`config.mk`:
```
export PLATFORM = asap7
export DESIGN_NAME = fsk_rx_framer
export DESIGN_NICKNAME = d
export VERILOG_FILES = /design/src/rtl/fsk_pkg.sv /design/src/rtl/fsk_rx_line_filter.sv /design/src/rtl/fsk_rx_framer.sv
export SDC_FILE = /design/constraint.sdc
export NUM_CORES = 1
export LEC_CHECK = 0
export BUFFER_PORTS_ARGS = -buffer_cell BUFx4_ASAP7_75t_R
export CORE_ASPECT_RATIO = 1.25
export CORE_MARGIN = 1
export CORE_UTILIZATION = 40
export CORNER = BC
export CTS_CLUSTER_SIZE = 24
export DETAILED_ROUTE_END_ITERATION = 7
export GPL_TIMING_DRIVEN = 0
export HOLD_SLACK_MARGIN = 12.0
export PLACE_DENSITY = 0.55
export SLEW_MARGIN = 25
export SYNTH_ARGS = -nofsm -noshare
export SYNTH_HDL_FRONTEND = slang
export SYNTH_HIERARCHICAL = 1
export SYNTH_MINIMUM_KEEP_SIZE = 0
export SYNTH_SLANG_ARGS = --single-unit
```
`constraint.sdc`:
```
# times in ps, capacitances in fF
create_clock -name sysclk -period 390 [get_ports sysclk]
set_input_delay 58.5 -clock sysclk [delete_from_list [all_inputs] [get_ports sysclk]]
set_output_delay 58.5 -clock sysclk [all_outputs]
set_load 0.5 [all_outputs]
```
`src/rtl/fsk_pkg.sv`:
```
// Shared constants, state encoding and helper functions for the FSK receive framer.
package fsk_pkg;

    localparam int DATA_BITS            = 12;
    localparam int FRAME_BITS           = 15;
    localparam int CLKS_PER_BIT_DEFAULT = 16;

    localparam int PERR_IDX = 0;
    localparam int FERR_IDX = 1;

    typedef enum logic [2:0] {
        IDLE   = 3'd0,
        START  = 3'd1,
        DATA   = 3'd2,
        PARITY = 3'd3,
        STOP   = 3'd4,
        BREAK  = 3'd5
    } fsk_state_t;

    function automatic logic even_parity(input logic [DATA_BITS-1:0] v);
        return ^v;
    endfunction

    function automatic logic maj3(input logic [2:0] v);
        return (v[0] & v[1]) | (v[0] & v[2]) | (v[1] & v[2]);
    endfunction

endpackage

```
`src/rtl/fsk_rx_line_filter.sv`:
```
// Two-flop synchroniser followed by a 3-sample majority vote; a single-cycle
// glitch never wins the vote, and a clean edge reaches q four cycles later.
module fsk_rx_line_filter
    import fsk_pkg::*;
(
    input  logic sysclk,
    input  logic rst_n,
    input  logic d,
    output logic q
);

    logic       s1_r;
    logic       s2_r;
    logic [2:0] hist_r;

    // Synchroniser and history shift, all resetting to the idle-high level
    always_ff @(posedge sysclk or negedge rst_n) begin
        if (!rst_n) begin
            s1_r   <= 1'b1;
            s2_r   <= 1'b1;
            hist_r <= 3'b111;
        end else begin
            s1_r   <= d;
            s2_r   <= s1_r;
            hist_r <= {hist_r[1:0], s2_r};
        end
    end

    assign q = maj3(hist_r);

endmodule

```
`src/rtl/fsk_rx_framer.sv`:
```
// Frames 12-bit words (start, 12 data LSB first, even parity, stop) out of the
// filtered demodulator line and reports each word with a one-cycle strobe.
module fsk_rx_framer
    import fsk_pkg::*;
#(
    parameter int CLKS_PER_BIT = CLKS_PER_BIT_DEFAULT
)
(
    input  logic                 sysclk,
    input  logic                 rst_n,
    input  logic                 signal_in,
    output logic [DATA_BITS-1:0] rx_data,
    output logic                 rx_valid,
    output logic [1:0]           rx_status,
    output logic                 rx_busy
);

    localparam int CNT_W  = $clog2(CLKS_PER_BIT);
    localparam int BIDX_W = $clog2(DATA_BITS);
    localparam logic [CNT_W-1:0]  CNT_ZERO  = {CNT_W{1'b0}};
    localparam logic [CNT_W-1:0]  CNT_ONE   = CNT_W'(1);
    localparam logic [CNT_W-1:0]  CNT_MID   = CNT_W'(CLKS_PER_BIT / 2 - 1);
    localparam logic [CNT_W-1:0]  CNT_LAST  = CNT_W'(CLKS_PER_BIT - 1);
    localparam logic [BIDX_W-1:0] BIDX_ZERO = {BIDX_W{1'b0}};
    localparam logic [BIDX_W-1:0] BIDX_ONE  = BIDX_W'(1);
    localparam logic [BIDX_W-1:0] BIDX_LAST = BIDX_W'(DATA_BITS - 1);

    logic                 filt_s;
    fsk_state_t           state_r,  nxt_state_s;
    logic [CNT_W-1:0]     cnt_r,    nxt_cnt_s;
    logic [BIDX_W-1:0]    bidx_r,   nxt_bidx_s;
    logic [DATA_BITS-1:0] shreg_r,  nxt_shreg_s;
    logic                 par_r,    nxt_par_s;
    logic                 stop_r,   nxt_stop_s;
    logic                 done_r,   nxt_done_s;
    logic [1:0]           status_s;

    logic [DATA_BITS-1:0] rx_data_r;
    logic                 rx_valid_r;
    logic [1:0]           rx_status_r;
    logic                 rx_busy_r;

    fsk_rx_line_filter u_filter (
        .sysclk (sysclk),
        .rst_n  (rst_n),
        .d      (signal_in),
        .q      (filt_s)
    );

    // Frame state register and bit-timing counters
    always_ff @(posedge sysclk or negedge rst_n) begin
        if (!rst_n) begin
            state_r <= IDLE;
            cnt_r   <= CNT_ZERO;
            bidx_r  <= BIDX_ZERO;
            shreg_r <= {DATA_BITS{1'b0}};
            par_r   <= 1'b0;
            stop_r  <= 1'b1;
            done_r  <= 1'b0;
        end else begin
            state_r <= nxt_state_s;
            cnt_r   <= nxt_cnt_s;
            bidx_r  <= nxt_bidx_s;
            shreg_r <= nxt_shreg_s;
            par_r   <= nxt_par_s;
            stop_r  <= nxt_stop_s;
            done_r  <= nxt_done_s;
        end
    end

    // Next-state logic: counters restart whenever a sample point is taken
    always_comb begin
        nxt_state_s = state_r;
        nxt_cnt_s   = cnt_r + CNT_ONE;
        nxt_bidx_s  = bidx_r;
        nxt_shreg_s = shreg_r;
        nxt_par_s   = par_r;
        nxt_stop_s  = stop_r;
        nxt_done_s  = 1'b0;
        case (state_r)
            IDLE: begin
                nxt_cnt_s = CNT_ZERO;
                if (filt_s == 1'b0) nxt_state_s = START;
                else                nxt_state_s = IDLE;
            end
            START: begin
                if (cnt_r == CNT_MID) begin
                    nxt_cnt_s = CNT_ZERO;
                    if (filt_s == 1'b1) begin
                        nxt_state_s = IDLE;
                    end else begin
                        nxt_state_s = DATA;
                        nxt_bidx_s  = BIDX_ZERO;
                    end
                end else begin
                    nxt_state_s = START;
                end
            end
            DATA: begin
                if (cnt_r == CNT_LAST) begin
                    nxt_cnt_s           = CNT_ZERO;
                    nxt_shreg_s[bidx_r] = filt_s;
                    if (bidx_r == BIDX_LAST) nxt_state_s = PARITY;
                    else                     nxt_bidx_s  = bidx_r + BIDX_ONE;
                end else begin
                    nxt_state_s = DATA;
                end
            end
            PARITY: begin
                if (cnt_r == CNT_LAST) begin
                    nxt_cnt_s   = CNT_ZERO;
                    nxt_par_s   = filt_s;
                    nxt_state_s = STOP;
                end else begin
                    nxt_state_s = PARITY;
                end
            end
            STOP: begin
                if (cnt_r == CNT_LAST) begin
                    nxt_cnt_s   = CNT_ZERO;
                    nxt_stop_s  = filt_s;
                    nxt_done_s  = 1'b1;
                    nxt_state_s = filt_s ? IDLE : BREAK;
                end else begin
                    nxt_state_s = STOP;
                end
            end
            BREAK: begin
                // a low line here is a break, never a start bit
                nxt_cnt_s = CNT_ZERO;
                if (filt_s == 1'b1) nxt_state_s = IDLE;
                else                nxt_state_s = BREAK;
            end
            default: begin
                nxt_state_s = IDLE;
                nxt_cnt_s   = CNT_ZERO;
            end
        endcase
    end

    // Status flags of the frame just completed
    always_comb begin
        status_s           = 2'b00;
        status_s[PERR_IDX] = even_parity(shreg_r) ^ par_r;
        status_s[FERR_IDX] = ~stop_r;
    end

    // Registered outputs; word and status are published one cycle after the stop sample
    always_ff @(posedge sysclk or negedge rst_n) begin
        if (!rst_n) begin
            rx_data_r   <= {DATA_BITS{1'b0}};
            rx_valid_r  <= 1'b0;
            rx_status_r <= 2'b00;
            rx_busy_r   <= 1'b0;
        end else begin
            rx_valid_r <= done_r;
            rx_busy_r  <= (nxt_state_s != IDLE);
            if (done_r) begin
                rx_data_r   <= shreg_r;
                rx_status_r <= status_s;
            end else begin
                rx_data_r   <= rx_data_r;
                rx_status_r <= rx_status_r;
            end
        end
    end

    assign rx_data   = rx_data_r;
    assign rx_valid  = rx_valid_r;
    assign rx_status = rx_status_r;
    assign rx_busy   = rx_busy_r;

endmodule

```
# After elaboration in Yosys (flattened, before gate mapping)
# Cells that the tools add are included.
totals:
  reg_bits: 47
  input_bits: 3
  output_inout_bits: 16
  wordCells: 69
classes:
  n_addsub: 2
  n_lt_le_gt_ge: 2
  n_eq_ne: 12
  muxes: 22
  n_bitwise: 7
  reduce_logical: 10
op_table:
  columns: ["operator", "count"]
  rows:
  - ["two-way mux 4 bit", 6]
  - ["two-way mux 3 bit", 6]
  - ["case mux 3 bit (6 select lines)", 1]
  - ["case mux 4 bit (2 select lines)", 2]
  - ["bitwise mux 12 bit", 1]
  - ["parity 12 bit", 1]
  - ["adder 4 x 1 -> 4 bit (second input constant)", 2]
  - ["equality test 4 bit (second input constant)", 2]
  - ["inequality test 2 bit (second input constant)", 4]
  - ["equality test 3 x 2 -> 1 bit (second input constant)", 2]
  - ["equality test 3 bit (second input constant)", 2]
  - ["AND reduction 2 bit", 3]
  - ["less-than comparator 4 x 5 -> 1 bit (second input constant)", 1]
  - ["AND reduction 5 bit", 1]
  - ["demux 1 bit (select 4 bit)", 1]
  - ["equality test 4 x 3 -> 1 bit (second input constant)", 1]
  - [">= comparator 4 x 1 -> 1 bit (second input constant)", 1]
  - ["two-way mux 1 bit", 4]
  - ["bitwise AND 1 bit", 3]
  - ["equality test 3 x 1 -> 1 bit (second input constant)", 1]
  - ["zero test 3 bit", 1]
  - ["nonzero test 3 bit", 1]
  - ["OR reduction 3 bit", 1]
  - ["two-way mux 2 bit", 1]
  - ["5 further kinds", 6]

# Longest topological paths before layout
# Gate-level depths: netlist of run 1.
logic_depth:
  word_depth: 7
  ltp_mapped: 7
  depth_no_buf: 7

# Hierarchy
# Netlist of run 1, hierarchy kept.
by_module_without_submodules:
  columns: ["mod", "n_inst", "cells_per_inst", "area_per_inst_um2", "seq_area_each_um2"]
  rows:
  - ["fsk_rx_framer", 1, 217, 32.674, 15.921]
  - ["fsk_rx_line_filter", 1, 12, 2.304, 1.895]

# Worst setup path after synthesis of run 1
# Ideal clock, no wire load.
synth_path:
  kind: "reg2reg"
  start: "reg cnt_r[1]"
  end: "reg shreg_r[2]"
  arrival_time_ps: 192.2
  required_time_ps: 375.3
  slack_ps: 183.1
  stages_incl_launch_ff: 6
  path_buffers: 0
  synth_period_minus_slack_ps: 206.9
  cell_sequence: "DFFASRHQNx1 > OR4x2 > OR5x1 > OR3x1 > NAND2x1 > OA21x2"
synth_between:
  elab_chain_cells: 2
synth_rtl:
  columns: ["item", "line", "source"]
  rows:
  - ["start: declaration", "fsk_rx_framer.sv:30", "logic [CNT_W-1:0] cnt_r, nxt_cnt_s;"]
  - ["start signal: assignment", "fsk_rx_framer.sv:62", "cnt_r <= nxt_cnt_s;"]
  - ["equality test 4 bit", "fsk_rx_framer.sv:100", "if (cnt_r == CNT_LAST) begin"]
  - ["AND reduction 2 bit (no line)", null, null]
  - ["end signal: assignment", "fsk_rx_framer.sv:56", "shreg_r <= {DATA_BITS{1'b0}};"]
  - ["end signal: assignment", "fsk_rx_framer.sv:64", "shreg_r <= nxt_shreg_s;"]
  - ["end: declaration", "fsk_rx_framer.sv:32", "logic [DATA_BITS-1:0] shreg_r, nxt_shreg_s;"]
# No other way between the ends.
# A chain may end at the register's enable or synchronous reset.

# Worst setup path in the final report of run 1
# Ends and elaborated chain as after synthesis.

==> PnR_summary.wiki, run 1 <==
{| class="wikitable"
! Metric !! Value
|-
| Crit path launch type || register
|-
| CP max-delay cell || DFFASRHQNx1_ASAP7_75t_R
|-
| Effective utilization at floorplan || 0.410
|-
| # diodes || 0
|-
| Clock sink count || 47
|-
| Post-synth ARST share || 1.00
|-
| Synthesized flop and latch total || 47
|-
| Synth unique cells || 30
|-
| Via count of the first global-routing pass || 1943
|-
| Post-cts hold buffer count || 0
|-
| Gate count of the mapped netlist || roughly 230
|-
| F_max || roughly 4500 MHz
|-
| Height of the die || 12.5 microns
|-
| Critical path, cell by cell || OR4x2 > OR5x1 > OR3x1 > NAND2x1 > OA21x2
|-
| Number of buffers created by CTS || 5
|-
| Synthesized area || 35.0 sq um
|-
| Fin. max-slew vios || 0
|-
| Post-CTS setup-driven buffer insertion count || 0
|-
| DPL Wire Length || 395 microns
|-
| RR Endpoint || shreg_r[2]
|-
| Slew headroom || 0.698
|-
| Largest stage delay, worst path || roughly 65 ps
|-
| Utilization after layout || 0.487
|-
| Count of boundary I/O pins || 19
|-
| Number of nets at the end of the flow || 302
|-
| Clock tree from TritonCTS || done
|-
| Max-cap violation count || 0
|-
| Routed WL || 524 microns
|-
| GRT overflow || 0
|-
| Non-filler cells, final || 375
|-
| Unrepaired setup endpoints after global routing || false
|-
| Synth Flop Type || DFFASRHQNx1_ASAP7_75t_R
|-
| Tmin final || 221 ps
|-
| Peak VDD IR || between 2 and 3 mV
|-
| Area of the die || 129 sq um
|-
| Maximum number of pins on one net before global-route repair || 48
|-
| Source-to-sink clock delay at the later pin of the worst-skew pair || slightly above 40 ps
|-
| DRC violation count after routing || 0
|-
| Crit Reg-Reg Startpoint || cnt_r[1]
|-
| Crit path arrival time || around 250 ps
|-
| Count of TritonRoute iterations in the first routing pass || 2
|-
| Share of cells above drive strength 1 || 0.338
|-
| Transition at the pin with the smallest max-transition slack || about 97 ps
|-
| Clock Path Buffers || 2
|-
| Detail-routed net length per standard cell || between 1 and 1.5 microns
|-
| Routability Congestion || 0.513
|-
| Detailed-route via count || 2075
|-
| Sum of negative setup slack || 0 ps
|-
| # placed instances || 368
|-
| Final number of hold-violating endpoints || 0
|-
| Worst reg2reg path depth || 5
|-
| CTS root buf || BUFx2_ASAP7_75t_R
|-
| Maximum net fanout on the critical path || 6
|-
| Number of H-tree levels || 2
|-
| Clock transition at path regs || around 29 ps
|-
| Leakage power || 21.4 nW
|-
| Via count normalized by instance count || 5.53
|-
| Final hold slack || 17.9 ps
|-
| Number of standard-cell rows in the floorplan || 38
|-
| Core area || 85.3 sq um
|-
| Warning count from the yosys run || 33
|-
| Critical path launch point || cnt_r[1]
|-
| Chip width || 10.4 microns
|-
| Layout overhead on the synthesized area || 18.7%
|-
| Count of final setup violators || 0
|-
| DRT iter0 DRCs || 27
|-
| Result of the run || complete, no violations
|-
| Pwr Density || 9910 nW/um^2
|-
| Worst min-delay path class || in2reg
|-
| Portion of the clock cycle consumed by the worst path in the final layout || 0.568
|-
| Type of element capturing the critical path || register
|-
| Syn avg cell area || 0.153 sq um
|-
| Proportion of synthesized chip area in sequential cells || 0.509
|-
| Critical Path RT || about 420 ps
|-
| Global-route wire length before repair || 904 microns
|-
| R2r setup slk || 169 ps
|-
| Total Power Consumption || between 400 and 500 uW
|-
| Path type of the worst setup path || reg2reg
|-
| Residual antenna-violating net count after detailed routing || 0
|-
| Capture point of the critical path || shreg_r[2]
|-
| Number of gates resized after CTS || 0
|-
| GRT Total Usage || 0.0545
|-
| Clock Skew || 3.92 ps
|-
| Number of buffer cells added on primary ports || 18
|}
-- worst max-delay path: cells and delay by family (launching register included) --
family	cells	cell delay, ps
flip-flops	1	65
AND/OR/NAND/NOR	4	126
AO/OA/AOI/OAI	1	17
-- area by class of cell --
type / instances / area [sq um]
buffer: 9 / 0.889
clock buffer: 6 / 0.437
clock inverter: 1 / 0.0729
fill: 465 / 43.8
inverter: 33 / 1.47
multi-input combinational: 138 / 14.7
sequential: 47 / 17.8
tap: 76 / 2.22
tie: 47 / 2.06
timing repair buffer: 18 / 1.84
-- synth_stat cells, types with 5 or more instances --
cell type / number / area share
DFFASRHQNx1_ASAP7_75t_R: 47 / 0.51
INVx1_ASAP7_75t_R: 31 / 0.039
NAND2x1_ASAP7_75t_R: 22 / 0.055
OA21x2_ASAP7_75t_R: 21 / 0.061
AO21x1_ASAP7_75t_R: 13 / 0.033
AND3x1_ASAP7_75t_R: 11 / 0.028
XNOR2x2_ASAP7_75t_R: 11 / 0.050
AND2x2_ASAP7_75t_R: 9 / 0.023
AOI21x1_ASAP7_75t_R: 8 / 0.027
NOR2x1_ASAP7_75t_R: 7 / 0.018
OR3x1_ASAP7_75t_R: 6 / 0.015
BUFx2_ASAP7_75t_R: 5 / 0.010
OR2x2_ASAP7_75t_R: 5 / 0.013
-- cells by family after synthesis --
| kind of cell | Yosys count | synth area share |
|---|---|---|
| AND/OR/NAND/NOR | 77 | 0.218 |
| flip-flops | 47 | 0.509 |
| AO/OA/AOI/OAI | 45 | 0.130 |
| buffers and inverters | 42 | 0.0675 |
| XOR/XNOR | 15 | 0.0688 |
| other | 2 | 0.00250 |
| adder cells (fa/ha/maj) | 1 | 0.00375 |
-- sequential cells by signal, summed over array words and instances, names as in the netlist --
signal / count
rx_data: 12
shreg_r: 12
bidx_r: 4
cnt_r: 4
state_r: 3
u_filter/hist_r: 3
rx_status: 2
done_r: 1
par_r: 1
rx_busy: 1
rx_valid: 1
stop_r: 1
u_filter/s1_r: 1
u_filter/s2_r: 1
-- where the power goes --
| group | switching [mW] | total [mW] | leakage, nW | internal (mW) |
|---|---|---|---|---|
| sequential | 0.0217 | 0.169 | 4.92 | 0.147 |
| clock | 0.0563 | 0.0785 | 0.310 | 0.0222 |
| combinational | 0.0760 | 0.164 | 16.1 | 0.0877 |
| total | 0.154 | 0.411 | 21.4 | 0.257 |
-- cell usage in the layout (no fill, tap or decap) --
master | synthesis | routed
OR3x4_ASAP7_75t_R | 2 | 2
INVx3_ASAP7_75t_R | 0 | 1
AND5x2_ASAP7_75t_R | 1 | 1
AOI21x1_ASAP7_75t_R | 8 | 8
INVx2_ASAP7_75t_R | 2 | 2
OR3x2_ASAP7_75t_R | 2 | 2
AND2x2_ASAP7_75t_R | 9 | 9
AND3x1_ASAP7_75t_R | 11 | 11
OR5x1_ASAP7_75t_R | 2 | 2
OAI21x1_ASAP7_75t_R | 3 | 3
MAJx2_ASAP7_75t_R | 1 | 1
AO21x1_ASAP7_75t_R | 13 | 13
NOR2x1_ASAP7_75t_R | 7 | 7
BUFx6f_ASAP7_75t_R | 3 | 3
OR5x2_ASAP7_75t_R | 1 | 1
OR3x1_ASAP7_75t_R | 6 | 6
DFFASRHQNx1_ASAP7_75t_R | 47 | 47
TIEHIx1_ASAP7_75t_R | 2 | 47
XNOR2x2_ASAP7_75t_R | 11 | 11
AND4x2_ASAP7_75t_R | 4 | 4
BUFx4_ASAP7_75t_R | 0 | 18
XOR2x2_ASAP7_75t_R | 4 | 4
NAND2x1_ASAP7_75t_R | 22 | 22
OR4x1_ASAP7_75t_R | 1 | 1
BUFx3_ASAP7_75t_R | 1 | 1
OR2x2_ASAP7_75t_R | 5 | 5
INVx1_ASAP7_75t_R | 31 | 31
OR4x2_ASAP7_75t_R | 2 | 2
OA21x2_ASAP7_75t_R | 21 | 21
NOR3x2_ASAP7_75t_R | 1 | 1
AND2x4_ASAP7_75t_R | 1 | 1
BUFx2_ASAP7_75t_R | 5 | 11
-- worst min-delay path by stage --
stage                             start                 end  slack [ps]  cells after the start
after floorplan           u_filter/s2_r  u_filter/hist_r[0]          31                      1
after global placement    u_filter/s1_r       u_filter/s2_r          31                      1
after detailed placement  u_filter/s2_r  u_filter/hist_r[0]          32                      1
after CTS                     signal_in       u_filter/s1_r          16                      1
after global routing          signal_in       u_filter/s1_r          13                      1
final                         signal_in       u_filter/s1_r          18                      1
-- metrics by stage --
stage | worst slack, ps | instance area [sq um]
after floorplan | 183 | 36.9
after global placement | 175 | 41.0
after detailed placement | 173 | 41.0
after CTS | 168 | 41.5
after global routing | 163 | 41.5
final | 169 | 41.5
-- layer usage --
| layer | wire (microns) | track usage | up-vias |
|---|---|---|---|
| M1 | - | - | 828 |
| M2 | 196 | 0.109 | 1183 |
| M3 | 287 | 0.120 | 52 |
| M4 | 24 | 0.0161 | 12 |
| M5 | 15 | 0.0201 | 0 |
| M6 | 0 | 0 | 0 |
| M7 | 0 | 0 | - |
No activity file was read; power rests on OpenSTA's default activity.
==> run 2, diff against run 1 <==
==> constraint.sdc (replaced) <==
# times in ps, capacitances in fF
create_clock -name sysclk -period 210 [get_ports sysclk]
set_input_delay 31.5 -clock sysclk [delete_from_list [all_inputs] [get_ports sysclk]]
set_output_delay 31.5 -clock sysclk [all_outputs]
set_load 0.5 [all_outputs]
==> PnR_summary.wiki, run 2 (synthesis results as in run 1) <==
{| class="wikitable"
! Metric !! Value
|-
| Count of final setup violators || 0 (unchanged)
|-
| Area of the die || 129 sq um (unchanged)
|-
| Count of boundary I/O pins || 19 (unchanged)
|-
| Final number of hold-violating endpoints || 0 (unchanged)
|-
| Maximum number of pins on one net before global-route repair || 48 (unchanged)
|-
| Portion of the clock cycle consumed by the worst path in the final layout || 0.978 (+0.410)
|-
| Crit path arrival time || 235 ps (-16 ps)
|-
| Type of element capturing the critical path || register
|-
| DRT iter0 DRCs || 20 (-26%)
|-
| Peak VDD IR || 4.84 mV (+90%)
|-
| Slew headroom || 0.696 (-0.00222)
|-
| Worst min-delay path class || in2async
|-
| Tmin final || 205 ps (-16.1 ps)
|-
| Residual antenna-violating net count after detailed routing || 0 (unchanged)
|-
| Global-route wire length before repair || 920 microns (+1.8%)
|-
| Fin. max-slew vios || 0 (unchanged)
|-
| Effective utilization at floorplan || 0.410 (unchanged)
|-
| Detailed-route via count || 2147 (+3.5%)
|-
| F_max || 4870 MHz (+7.8%)
|-
| Detail-routed net length per standard cell || 1.39 microns (-0.84%)
|-
| Clock Skew || 3.91 ps (-0.00949 ps)
|-
| Worst-case setup margin in the final layout || 4.69 ps (-164 ps)
|-
| Clock Path Buffers || 2 (unchanged)
|-
| Count of TritonRoute iterations in the first routing pass || 3 (+1)
|-
| Cell area reported after detailed placement || 41.0 sq um (unchanged)
|-
| Number of H-tree levels || 2 (unchanged)
|-
| Share of cells above drive strength 1 || 0.371 (+0.0328)
|-
| Critical Path RT || 240 ps (-179 ps)
|-
| GRT Total Usage || 0.0555 (+0.000942)
|-
| Transition at the pin with the smallest max-transition slack || 97.4 ps (+0.710 ps)
|-
| RR Endpoint || shreg_r[10]
|-
| Worst reg2reg path depth || 6 (+1)
|-
| Unrepaired setup endpoints after global routing || false
|-
| CTS root buf || BUFx2_ASAP7_75t_R
|-
| Maximum net fanout on the critical path || 8 (+2)
|-
| Pre-CTS worst setup slack || -6.80 ps (-180 ps)
|-
| GRT overflow || 0 (unchanged)
|-
| Clock sink count || 47 (unchanged)
|-
| Via count of the first global-routing pass || 2001 (+3.0%)
|-
| Total Power Consumption || 799 uW (+94%)
|-
| Utilization after layout || 0.500 (+0.0137)
|-
| Layout overhead on the synthesized area || 22.0%
|-
| DPL Wire Length || 395 microns (unchanged)
|-
| Max-cap violation count || 0 (unchanged)
|-
| Pwr Density || 18700 nW/um^2 (+89%)
|-
| Number of buffer cells added on primary ports || 18 (unchanged)
|-
| Final hold slack || 22.8 ps (+4.88 ps)
|-
| Number of nets at the end of the flow || 316 (+4.6%)
|-
| Number of buffers created by CTS || 5 (unchanged)
|-
| Chip width || 10.4 microns (unchanged)
|-
| Clock transition at path regs || 29 ps (about the same)
|-
| DRC violation count after routing || 0 (unchanged)
|-
| Core area || 85.3 sq um (unchanged)
|-
| Number of standard-cell rows in the floorplan || 38 (unchanged)
|-
| Result of the run || complete, no violations
|-
| Via count normalized by instance count || 5.52 (-0.25%)
|-
| Commonest non-fill, non-tap cells in the layout || 47 x DFFASRHQNx1_ASAP7_75t_R, 47 x TIEHIx1_ASAP7_75t_R, 31 x INVx1_ASAP7_75t_R, 22 x NAND2x1_ASAP7_75t_R, 21 x OA21x2_ASAP7_75t_R
|-
| Crit Reg-Reg Startpoint || cnt_r[1]
|-
| Crit path launch type || register
|-
| Path type of the worst setup path || reg2reg
|-
| Non-filler cells, final || 389 (+3.7%)
|-
| Source-to-sink clock delay at the later pin of the worst-skew pair || 41 ps (about the same)
|-
| Area of all placed cells without fillers || 42.7 sq um (+2.8%)
|-
| Routability Congestion || 0.513 (unchanged)
|-
| Routed WL || 539 microns (+2.9%)
|-
| # diodes || 0 (unchanged)
|-
| Sum of negative setup slack || 0 ps (unchanged)
|-
| Leakage power || 22.6 nW (+5.6%)
|-
| # placed instances || 368 (unchanged)
|-
| Height of the die || 12.5 microns (unchanged)
|-
| R2r setup slk || 5 ps (-164 ps)
|-
| Clock tree from TritonCTS || done
|}
run 2: cell count changes in the layout (fill, tap and decap cells not counted):
cell                change
BUFx2_ASAP7_75t_R       +5
AND3x1_ASAP7_75t_R      -1
BUFx3_ASAP7_75t_R       +9
AND3x2_ASAP7_75t_R      +1
run 2: timing repair:
action / CTS / global route
endpoints found under the setup margin: 2 / 3
pin swaps: 1 / 2
cloned: 0 / 0
endpoints found under the hold margin: 42 / 5
hold buffers: 3 / 2
setup buffers: 6 / 3
resized for setup: 0 / 1
run 2: cell type report:
type / count / area, sq um
Sequential cell: 47 / 17.8
Fill cell: 466 / 42.6
Clock inverter: 1 / 0.0729
Clock buffer: 6 / 0.437
Timing Repair Buffer: 32 / 2.99
Buffer: 9 / 0.889
Multi-Input combinational cell: 138 / 14.7
Tap cell: 76 / 2.22
Tie cell: 47 / 2.06
Inverter: 33 / 1.47
run 2: worst max-delay path by stage:
stage | startpoint | endpoint | slack (ps)
floorplan | cnt_r[1] | shreg_r[2] | 3
global placement | cnt_r[1] | shreg_r[2] | -5
detailed placement | cnt_r[1] | shreg_r[2] | -7
CTS | cnt_r[0] | shreg_r[2] | 4
global route | cnt_r[1] | shreg_r[10] | 1
finish | cnt_r[1] | shreg_r[10] | 5
run 2: where the power goes:
part / total, mW / internal (mW) / switching, mW
logic: 0.356 / 0.190 / 0.165
clock network: 0.146 / 0.0413 / 0.105
registers: 0.298 / 0.273 / 0.0244
total: 0.799 / 0.505 / 0.294
run 2: layer usage:
metal / wire length [microns] / part of all wire / track usage / vias to the layer above
M1: - / - / - / 855
M6: 0 / 0 / 0 / 0
M5: 15 / 0.028 / 0.0201 / 0
M7: 0 / 0 / 0 / -
M4: 23 / 0.043 / 0.0161 / 15
M2: 202 / 0.37 / 0.110 / 1219
M3: 296 / 0.55 / 0.123 / 58
run 2: worst max-delay path: stages, from the launching register on:
cell	delay [ps]
DFFASRHQNx1_ASAP7_75t_R	51
BUFx3_ASAP7_75t_R	21
NOR3x2_ASAP7_75t_R	12
AND5x2_ASAP7_75t_R	39
AND3x1_ASAP7_75t_R	35
AND3x1_ASAP7_75t_R	21
OR2x2_ASAP7_75t_R	14
==> run 3, diff against run 2 <==
--- a/config.mk
+++ b/config.mk
@@ -15,6 +15,7 @@
 export GPL_TIMING_DRIVEN = 0
 export HOLD_SLACK_MARGIN = 12.0
 export PLACE_DENSITY = 0.55
+export RECOVER_POWER = 25
 export SLEW_MARGIN = 25
 export SYNTH_ARGS = -nofsm -noshare
 export SYNTH_HDL_FRONTEND = slang
==> PnR_summary.wiki, run 3 (synthesis results as in run 1) <==
{| class="wikitable"
! Metric !! Value
|-
| Maximum number of pins on one net before global-route repair || 48 (unchanged)
|-
| Type of element capturing the critical path || register
|-
| Number of standard-cell rows in the floorplan || 38 (unchanged)
|-
| Clock Path Buffers || 2 (unchanged)
|-
| GRT Total Usage || 0.0555 (unchanged)
|-
| M4 wire length || 23 microns (unchanged)
|-
| Max-cap violation count || 0 (unchanged)
|-
| Count of TritonRoute iterations in the first routing pass || 3 (unchanged)
|-
| Number of nets at the end of the flow || 316 (unchanged)
|-
| Worst Hold Path Cells || 4
|-
| Commonest non-fill, non-tap cells in the layout || 47 x DFFASRHQNx1_ASAP7_75t_R, 47 x TIEHIx1_ASAP7_75t_R, 31 x INVx1_ASAP7_75t_R, 22 x NAND2x1_ASAP7_75t_R, 21 x OA21x2_ASAP7_75t_R
|-
| Family of cells with the greatest summed delay on the critical path || simple AND/OR/NAND/NOR gates
|-
| # fillers || 465 (-0.21%)
|-
| Clock transition at path regs || 29 ps (about the same)
|-
| RR Endpoint || shreg_r[10]
|-
| Worst min-delay path class || in2reg
|-
| Count of final setup violators || 0 (unchanged)
|-
| Area of all placed cells without fillers || 42.6 sq um (about the same)
|-
| Routed WL || 539 microns (unchanged)
|-
| Worst reg2reg path depth || 6 (unchanged)
|-
| R2r setup slk || 5 ps (about the same)
|-
| Buffers plus inverters on the worst setup path || 1 (unchanged)
|-
| M3 Routed Length || 296 microns (unchanged)
|-
| Slew headroom || 0.488 (-0.208)
|-
| Routability Congestion || 0.513 (unchanged)
|-
| Clock Skew || 3.91 ps (unchanged)
|-
| Count of boundary I/O pins || 19 (unchanged)
|-
| Chip width || 10.4 microns (unchanged)
|-
| Number of H-tree levels || 2 (unchanged)
|-
| Cell area reported after detailed placement || 41.0 sq um (unchanged)
|-
| Portion of the clock cycle consumed by the worst path in the final layout || 0.978 (unchanged)
|-
| Leakage power || 22.5 nW (-0.14%)
|-
| Startpoint of the lowest-slack hold path || signal_in
|-
| Number of buffer cells added on primary ports || 18 (unchanged)
|-
| Peak VDD IR || 4.84 mV (about the same)
|-
| Maximum net fanout on the critical path || 8 (unchanged)
|-
| Residual antenna-violating net count after detailed routing || 0 (unchanged)
|-
| Largest stage delay, worst path || 51 ps (about the same)
|-
| Path type of the worst setup path || reg2reg
|-
| Crit path arrival time || 235 ps (about the same)
|-
| Source-to-sink clock delay at the later pin of the worst-skew pair || 41 ps (about the same)
|-
| Clock sink count || 47 (unchanged)
|-
| Global-route wire length before repair || 920 microns (unchanged)
|-
| GRT overflow || 0 (unchanged)
|-
| DPL Wire Length || 395 microns (unchanged)
|-
| M2 wire length || 202 microns (unchanged)
|-
| Height of the die || 12.5 microns (unchanged)
|-
| Core area || 85.3 sq um (unchanged)
|-
| Tmin final || 205 ps (unchanged)
|-
| Number of buffers created by CTS || 5 (unchanged)
|-
| Detailed-route via count || 2147 (unchanged)
|-
| Fin. max-slew vios || 0 (unchanged)
|-
| Final number of hold-violating endpoints || 0 (unchanged)
|-
| Critical Path RT || 240 ps (about the same)
|-
| # placed instances || 368 (unchanged)
|-
| Cell repeated most along the worst path || AND3x1_ASAP7_75t_R
|-
| Clock tree from TritonCTS || done
|-
| Layout overhead on the synthesized area || 21.9% (about the same)
|-
| Via count of the first global-routing pass || 2001 (unchanged)
|-
| Area of the die || 129 sq um (unchanged)
|-
| Total Power Consumption || 799 uW (about the same)
|-
| Unrepaired setup endpoints after global routing || false
|-
| Via count normalized by instance count || 5.52 (unchanged)
|-
| Effective utilization at floorplan || 0.410 (unchanged)
|-
| Result of the run || complete, no violations
|-
| CP max-delay cell || DFFASRHQNx1_ASAP7_75t_R
|-
| Crit path launch type || register
|-
| Crit Reg-Reg Startpoint || cnt_r[1]
|-
| Critical path, cell by cell || BUFx3 > NOR3x2 > AND5x2 > AND3x1 > AND3x1 > OR2x2
|-
| Pwr Density || 18700 nW/um^2 (about the same)
|-
| # diodes || 0 (unchanged)
|-
| Hold EP || u_filter/s1_r
|-
| Detail-routed net length per standard cell || 1.39 microns (unchanged)
|-
| DRC violation count after routing || 0 (unchanged)
|-
| CTS root buf || BUFx2_ASAP7_75t_R
|-
| F_max || 4870 MHz (unchanged)
|-
| Non-filler cells, final || 389 (unchanged)
|-
| DRT iter0 DRCs || 20 (unchanged)
|-
| Share of cells above drive strength 1 || 0.371 (unchanged)
|-
| Transition at the pin with the smallest max-transition slack || 164 ps (+66.5 ps)
|}
-- run 3: cell count changes in the layout (fill, tap and decap cells not counted) --
| cell | previous run | this run |
|---|---|---|
| BUFx2_ASAP7_75t_R | 16 | 17 |
| BUFx4_ASAP7_75t_R | 18 | 17 |
-- run 3: final cells by class --
cell class / instances / area, sq um / share of cell area
inverter: 33 / 1.47 / 0.0345
tap: 76 / 2.22 / 0.0520
buffer: 9 / 0.889 / 0.0209
tie: 47 / 2.06 / 0.0482
sequential: 47 / 17.8 / 0.418
clock inverter: 1 / 0.0729 / 0.00171
multi-input combinational: 138 / 14.7 / 0.345
clock buffer: 6 / 0.437 / 0.0103
timing repair buffer: 32 / 2.96 / 0.0694
-- run 3: worst max-delay path by stage --
stage	start	end	slack, ps	cells after the start
2_1_floorplan	cnt_r[1]	shreg_r[2]	3	5
6_report	cnt_r[1]	shreg_r[10]	5	6
3_5_place_dp	cnt_r[1]	shreg_r[2]	-7	5
4_1_cts	cnt_r[0]	shreg_r[2]	4	6
3_3_place_gp	cnt_r[1]	shreg_r[2]	-5	5
5_1_grt	cnt_r[1]	shreg_r[10]	1	6
-- run 3: worst reg2reg max path: stages (launching register included) --
cell and delay [ps]:
DFFASRHQNx1_ASAP7_75t_R 51, BUFx3_ASAP7_75t_R 21, NOR3x2_ASAP7_75t_R 12, AND5x2_ASAP7_75t_R 39, AND3x1_ASAP7_75t_R 36, AND3x1_ASAP7_75t_R 21, OR2x2_ASAP7_75t_R 14
-- run 3: where the power goes --
part	switching (mW)	total [mW]	internal, mW
combinational	0.165	0.355	0.190
clock	0.105	0.146	0.0413
sequential	0.0244	0.298	0.273
-- run 3: per-layer routing --
layer	up-vias	global-route usage	part of all wire
M1	855	-	-
M2	1219	0.110	0.37
M3	58	0.123	0.55
M4	15	0.0161	0.043
M5	0	0.0201	0.028
M6	0	0	0
M7	-	0	0
-- run 3: timing repair --
item	4_1_cts	5_1_grt
pin swaps	1	2
setup endpoints to repair	2	3
hold buffers	3	2
endpoints found under the hold margin	42	5
setup buffers	6	3
gates resized for setup	0	1
-- run 3: per-stage QoR --
step | hold slack, ps | utilization | setup WS [ps] | setup TNS (ps)
6_report | 27.5 | 0.500 | 4.69 | 0
5_1_grt | 23.8 | 0.500 | 1.44 | 0
4_1_cts | 12.8 | 0.495 | 3.89 | 0
3_5_place_dp | 31.6 | 0.481 | -6.80 | -12.4
3_3_place_gp | 31.0 | 0.481 | -5.27 | -9.83
2_1_floorplan | 5.71 | - | 3.10 | 0
